**src/rtl/aes_guard_pkg.sv**
```systemverilog
// Shared types and constants for the redundant-AES result guard.
package aes_guard_pkg;

  typedef enum logic [1:0] {
    ST_IDLE    = 2'd0,
    ST_COLLECT = 2'd1,
    ST_DECIDE  = 2'd2,
    ST_LOCKED  = 2'd3
  } state_e;

  localparam logic MODE_STRICT   = 1'b0;
  localparam logic MODE_MAJORITY = 1'b1;

  function automatic int fault_cnt_w(input int limit);
    return $clog2(limit + 1);
  endfunction

endpackage

```
**src/rtl/aes_lane_vote.sv**
```systemverilog
// Combinational strict/majority vote over captured lane results.
module aes_lane_vote
  import aes_guard_pkg::*;
#(
  parameter int DATA_W = 128,
  parameter int LANES  = 3
) (
  input  logic [LANES-1:0][DATA_W-1:0] cap_data,
  input  logic [LANES-1:0]             cap_mask,
  input  logic                         mode,
  output logic                         pass,
  output logic [DATA_W-1:0]            value,
  output logic                         corrected
);

  localparam int CW  = $clog2(LANES + 1);
  localparam int MAJ = LANES / 2 + 1;

  // agree[i]: captured lanes holding the same value as lane i (itself included)
  logic [LANES-1:0][CW-1:0] agree;

  always_comb begin
    agree = '0;
    for (int i = 0; i < LANES; i++) begin
      for (int j = 0; j < LANES; j++) begin
        if (cap_mask[i] && cap_mask[j] && (cap_data[i] == cap_data[j]))
          agree[i] = agree[i] + CW'(1);
      end
    end
  end

  always_comb begin
    pass      = 1'b0;
    value     = '0;
    corrected = 1'b0;
    if (mode == MODE_MAJORITY) begin
      // A majority value is unique, so scan order only picks among equal copies.
      for (int i = LANES - 1; i >= 0; i--) begin
        if (agree[i] >= CW'(MAJ)) begin
          pass      = 1'b1;
          value     = cap_data[i];
          corrected = (agree[i] != CW'(LANES));
        end
      end
    end else if (agree[0] == CW'(LANES)) begin
      pass  = 1'b1;
      value = cap_data[0];
    end
  end

endmodule

```
**src/rtl/aes_redundancy_voter.sv**
```systemverilog
// Collects redundant AES lane results, votes, counts faults and locks out.
module aes_redundancy_voter
  import aes_guard_pkg::*;
#(
  parameter int DATA_W      = 128,
  parameter int LANES       = 3,
  parameter int TIMEOUT     = 64,
  parameter int FAULT_LIMIT = 4
) (
  input  logic                                   clk,
  input  logic                                   rst,
  input  logic                                   start,
  input  logic                                   mode,
  input  logic [LANES-1:0]                       lane_valid,
  input  logic [LANES*DATA_W-1:0]                lane_data,
  output logic                                   busy,
  output logic                                   out_valid,
  output logic [DATA_W-1:0]                      out_data,
  output logic                                   fault,
  output logic                                   corrected,
  output logic                                   timeout_err,
  output logic [fault_cnt_w(FAULT_LIMIT)-1:0]    fault_cnt,
  output logic                                   locked
);

  localparam int TW = $clog2(TIMEOUT + 1);
  localparam int CW = fault_cnt_w(FAULT_LIMIT);

  logic [LANES-1:0][DATA_W-1:0] lane_arr;
  assign lane_arr = lane_data;

  state_e                       state_q, state_d;
  logic                         mode_q, mode_d;
  logic [LANES-1:0]             mask_q, mask_d;
  logic [LANES-1:0][DATA_W-1:0] cap_q, cap_d;
  logic [TW-1:0]                timer_q, timer_d;
  logic                         tmo_q, tmo_d;
  logic                         out_valid_q, out_valid_d;
  logic [DATA_W-1:0]            out_data_q, out_data_d;
  logic                         fault_q, fault_d;
  logic                         corrected_q, corrected_d;
  logic                         timeout_err_q, timeout_err_d;
  logic [CW-1:0]                fault_cnt_q, fault_cnt_d;
  logic                         locked_q, locked_d;

  logic                         vote_pass, vote_corrected;
  logic [DATA_W-1:0]            vote_value;

  aes_lane_vote #(.DATA_W(DATA_W), .LANES(LANES)) u_vote (
    .cap_data  (cap_q),
    .cap_mask  (mask_q),
    .mode      (mode_q),
    .pass      (vote_pass),
    .value     (vote_value),
    .corrected (vote_corrected)
  );

  always_comb begin
    state_d       = state_q;
    mode_d        = mode_q;
    mask_d        = mask_q;
    cap_d         = cap_q;
    timer_d       = timer_q;
    tmo_d         = tmo_q;
    out_valid_d   = 1'b0;
    out_data_d    = out_data_q;
    fault_d       = fault_q;
    corrected_d   = corrected_q;
    timeout_err_d = timeout_err_q;
    fault_cnt_d   = fault_cnt_q;
    locked_d      = locked_q;
    case (state_q)
      ST_IDLE: begin
        if (start) begin
          state_d = ST_COLLECT;
          mode_d  = mode;
          mask_d  = '0;
          timer_d = '0;
          tmo_d   = 1'b0;
        end
      end
      ST_COLLECT: begin
        for (int i = 0; i < LANES; i++) begin
          if (lane_valid[i] && !mask_q[i]) begin
            mask_d[i] = 1'b1;
            cap_d[i]  = lane_arr[i];
          end
        end
        timer_d = timer_q + TW'(1);
        // A lane arriving in the final timer cycle still completes the set.
        if (&mask_d) begin
          state_d = ST_DECIDE;
        end else if (timer_d == TW'(TIMEOUT)) begin
          state_d = ST_DECIDE;
          tmo_d   = 1'b1;
        end
      end
      ST_DECIDE: begin
        out_valid_d   = 1'b1;
        timeout_err_d = tmo_q;
        if (vote_pass && !tmo_q) begin
          out_data_d  = vote_value;
          fault_d     = 1'b0;
          corrected_d = vote_corrected;
          state_d     = ST_IDLE;
        end else begin
          out_data_d  = '0;
          fault_d     = 1'b1;
          corrected_d = 1'b0;
          if (fault_cnt_q != CW'(FAULT_LIMIT))
            fault_cnt_d = fault_cnt_q + CW'(1);
          if (fault_cnt_d == CW'(FAULT_LIMIT)) begin
            state_d  = ST_LOCKED;
            locked_d = 1'b1;
          end else begin
            state_d = ST_IDLE;
          end
        end
      end
      default: ;
    endcase
  end

  always_ff @(posedge clk or posedge rst) begin
    if (rst) begin
      state_q       <= ST_IDLE;
      mode_q        <= 1'b0;
      mask_q        <= '0;
      cap_q         <= '0;
      timer_q       <= '0;
      tmo_q         <= 1'b0;
      out_valid_q   <= 1'b0;
      out_data_q    <= '0;
      fault_q       <= 1'b0;
      corrected_q   <= 1'b0;
      timeout_err_q <= 1'b0;
      fault_cnt_q   <= '0;
      locked_q      <= 1'b0;
    end else begin
      state_q       <= state_d;
      mode_q        <= mode_d;
      mask_q        <= mask_d;
      cap_q         <= cap_d;
      timer_q       <= timer_d;
      tmo_q         <= tmo_d;
      out_valid_q   <= out_valid_d;
      out_data_q    <= out_data_d;
      fault_q       <= fault_d;
      corrected_q   <= corrected_d;
      timeout_err_q <= timeout_err_d;
      fault_cnt_q   <= fault_cnt_d;
      locked_q      <= locked_d;
    end
  end

  assign busy        = (state_q == ST_COLLECT) || (state_q == ST_DECIDE);
  assign out_valid   = out_valid_q;
  assign out_data    = (state_q == ST_LOCKED) ? '0 : out_data_q;
  assign fault       = fault_q;
  assign corrected   = corrected_q;
  assign timeout_err = timeout_err_q;
  assign fault_cnt   = fault_cnt_q;
  assign locked      = locked_q;

endmodule

```
**config.mk**
```make
export PLATFORM = ihp-sg13g2
export DESIGN_NAME = aes_redundancy_voter
export DESIGN_NICKNAME = d
export VERILOG_FILES = /design/src/rtl/aes_guard_pkg.sv /design/src/rtl/aes_lane_vote.sv /design/src/rtl/aes_redundancy_voter.sv
export SDC_FILE = /design/constraint.sdc
export NUM_CORES = 2
export LEC_CHECK = 0
export BUFFER_PORTS_ARGS = -buffer_cell sg13g2_buf_2
export CORE_ASPECT_RATIO = 1.75
export CORE_UTILIZATION = 62
export DETAILED_ROUTE_END_ITERATION = 10
export PLACE_DENSITY_LB_ADDON = 0.05
export SETUP_SLACK_MARGIN = 0.4
export SKIP_LAST_GASP = 1
export SLEW_MARGIN = 30
export SYNTH_ARGS = -nofsm -noshare
export SYNTH_HDL_FRONTEND = slang
export SYNTH_SLANG_ARGS = --single-unit
```
**constraint.sdc**
```tcl
create_clock -name clk -period 37.5 [get_ports clk]
set_input_delay 9.375 -clock clk [delete_from_list [all_inputs] [get_ports clk]]
set_output_delay 9.375 -clock clk [all_outputs]
set_load 0.02 [all_outputs]
```
==> run metrics <==
status=finished with violations; failing checks=max-fanout violations; clock buffer depth=3; Syn Inst Count=3154; final net count=3949; Chip Width=~260 µm; post-synthesis cell type count=34; Syn Nets=3545; # IOs=528; commonest non-fill, non-tap cell in the layout=dfrbpq_1; CTS tree=built; Final Hold Fails=0; compound-gate portion of the synthesized area=0.09398; vias in the first global route=between 20000 and 30000; Fmax=approximately 86 MHz; final instance area=60610 µm²; Reg2Reg Depth=15; post-CTS setup buffer count=0; ratio of cells with drive above 1 in the final layout=0.1787; area grow syn2layout=12.07%; Worst Setup End Kind=async pin; number of diodes=0; Tmin final=11.69 ns; Synth area leader=dfrbpq_1; Slew HR=0.4898; synthesized-area fraction occupied by and/or/nand/nor cells=0.1649; hold path start=out_data_q[17]$_DFFE_PP0P_; placed cell area=56200 µm²; xor and xnor area share after synthesis=0.04268; ANT nets after route=0; Resize count post-CTS=0; Area contributors post-synth=dfrbpq_1 48%, mux2_1 10%, and2_1 4.3%; Post-CTS Hold Fix Bufs=0; Final Non-Filler Cells=3570; clk_skew=0.01009 ns; IR Drop Worst-Case VDD=0.7137 mV; clock-pin slew on the worst setup and hold paths=0.02 ns; # H-tree levels=4; Clock Latency Late Sink=0.33 ns; #FFs+latches synth=approximately 530; post-synthesis mux area share=0.1037; placed cell count=3472; largest family of logic cells by synthesized area=simple AND/OR/NAND/NOR gates; Final GP Congestion=0.7568; Ys Warns=1; total wire length=177.7 mm; cts bufs inserted=84; Finish-stage setup viols=0; # clock sinks=534; switching pwr=approximately 260 µW; Clock power frac=0.382; DRC Markers=0; CP arrival=11.85 ns; number of buffers added on ports=between 500 and 600; # Taps=0; Crit Reg-Reg Endpoint=out_data_q[21]$_DFFE_PP0P_; DIE AREA=109900 µm²; P_leak=1992 nW; Post-DP HPWL=149.6 mm; Top FF cell, synth=dfrbpq_1; worst path required time=37.65 ns; critical path type=input port to async pin; routed len/inst=49.78 µm; total congestion overflow=0; Max FO, Critical Path=8; Slew Viols, Final=0; Int Pwr=1.199 mW; Yosys top cell area share=0.4838; hold path cells=2; worst slew pin tran=1.279 ns; Reg2Reg Setup Slack=32.98 ns; Mapped Area=about 54000 µm²; worst hold path class=flop to flop; Overall Global Routing Usage=0.2042; die height=around 430 µm; combinational share of power=0.055; Min-Delay Endpoint=out_data_q[17]$_DFFE_PP0P_; number of max-fanout violations in the final report=1; Initial DRT Pass Iterations=5; MaxCap Viol Count=0; Worst R2R Start=cap_q[367]$_DFFE_PP0P_; commonest non-fill, non-tap cells in the layout=534 x dfrbpq_1, 527 x buf_2, 309 x mux2_1, 296 x buf_1, 256 x and2_1; global-route wire length before repair=240.7 mm; root buffer cell=buf_16; routed via count=~27000; fin crit share=0.3119; post-route setup TNS=0 ns; switching share of power=0.1754; Iter 0 DRT Violations=3689; post-synthesis sequential area ratio=0.4838; initial core utilization=0.6298; initial antenna violation count=0; post-DR vias/cell=7.628; largest net degree at the start of global routing=17; RSZ-0062 raised after global routing=false; core area=85870 µm²; row count=102; Pwr Density=24.04 nW/µm²; Avg Inst Size Synth=17.15 µm²; Reg power frac=0.563; Worst setup SP type=input port
critical path, cell delays in order:
cell and delay (ns):
buf_2 0.06, inv_1 0.11, buf_1 0.19, buf_1 0.23
buf_1 0.17, buf_1 0.22, buf_1 0.28, buf_1 0.28
buf_1 0.27, buf_1 0.21, buf_1 0.22, buf_1 0.25
logic make-up after synthesis:
family / Yosys count
and+or+nand+nor: 959
buffers and inverters: 724
DFF: 534
AOI/OAI and AO/OA: 469
muxes: 309
xor gates and xnor gates: 159
worst max-delay path by stage:
| stage | startpoint | endpoint | slack [ns] |
|---|---|---|---|
| 2_1_floorplan | rst | cap_q[0]$_DFFE_PP0P_ | 18.95 |
| 3_3_place_gp | rst | cap_q[303]$_DFFE_PP0P_ | 25.62 |
| 3_5_place_dp | rst | cap_q[310]$_DFFE_PP0P_ | 25.50 |
| 4_1_cts | state_q[0]$_DFFE_PP0P_ | out_data[21] | 25.89 |
| 5_1_grt | rst | out_data_q[52]$_DFFE_PP0P_ | 25.71 |
| 6_report | rst | cap_q[310]$_DFFE_PP0P_ | 25.81 |
area by class of cell:
class,instances,area [µm²]
Timing Repair Buffer,823,6929
Multi-Input combinational cell,1896,21920
Sequential cell,534,26160
Clock buffer,97,4400
Inverter,219,1192
Fill cell,3930,25260
Clock inverter,1,7.258
flip-flops by register name, summed over array words and instances, names as in the netlist:
name / count
fault_cnt: 3
locked: 1
tmo_q: 1
cap_q: 384
state_q: 2
mask_q: 3
fault: 1
corrected: 1
timer_q: 7
out_data_q: 128
out_valid: 1
timeout_err: 1
mode_q: 1
cell usage after synthesis (125+ instances only):
master	instances
a22oi_1	198
and2_1	256
buf_1	240
buf_2	200
dfrbpq_1	534
inv_1	219
mux2_1	309
nand2_1	159
nand2b_1	147
nand4_1	143
nor2b_1	125
o21ai_1	169
power by group through the flow:
| stage | logic (mW) | registers, mW | clock network, mW |
|---|---|---|---|
| 2_1_floorplan | 0.0596 | 0.821 | 0 |
| 3_3_place_gp | 0.0747 | 0.823 | 0 |
| 3_5_place_dp | 0.0756 | 0.824 | 0 |
| 4_1_cts | 0.0760 | 0.818 | 0.552 |
| 5_1_grt | 0.0822 | 0.821 | 0.573 |
| 6_report | 0.0794 | 0.821 | 0.557 |
stage by stage:
stage | utilization | setup WS (ns) | total power, mW | hold slack, ns
floorplan | - | 18.95 | 0.8807 | 0.2616
global placement | 0.6545 | 25.62 | 0.8976 | 0.2780
detailed placement | 0.6545 | 25.50 | 0.8991 | 0.2761
CTS | 0.7058 | 25.89 | 1.446 | 0.2827
global route | 0.7058 | 25.71 | 1.476 | 0.2940
finish | 0.7058 | 25.81 | 1.457 | 0.2791
layer usage:
metal | track usage | wire length, µm | vias to the layer above
Metal5 | 0.0007620 | 1033 | -
Metal4 | 0.07525 | 29990 | 151
Metal3 | 0.3024 | 73600 | 2251
Metal2 | 0.4574 | 73080 | 13000
Metal1 | - | - | 11830
Power figures use the tool's default switching activity.
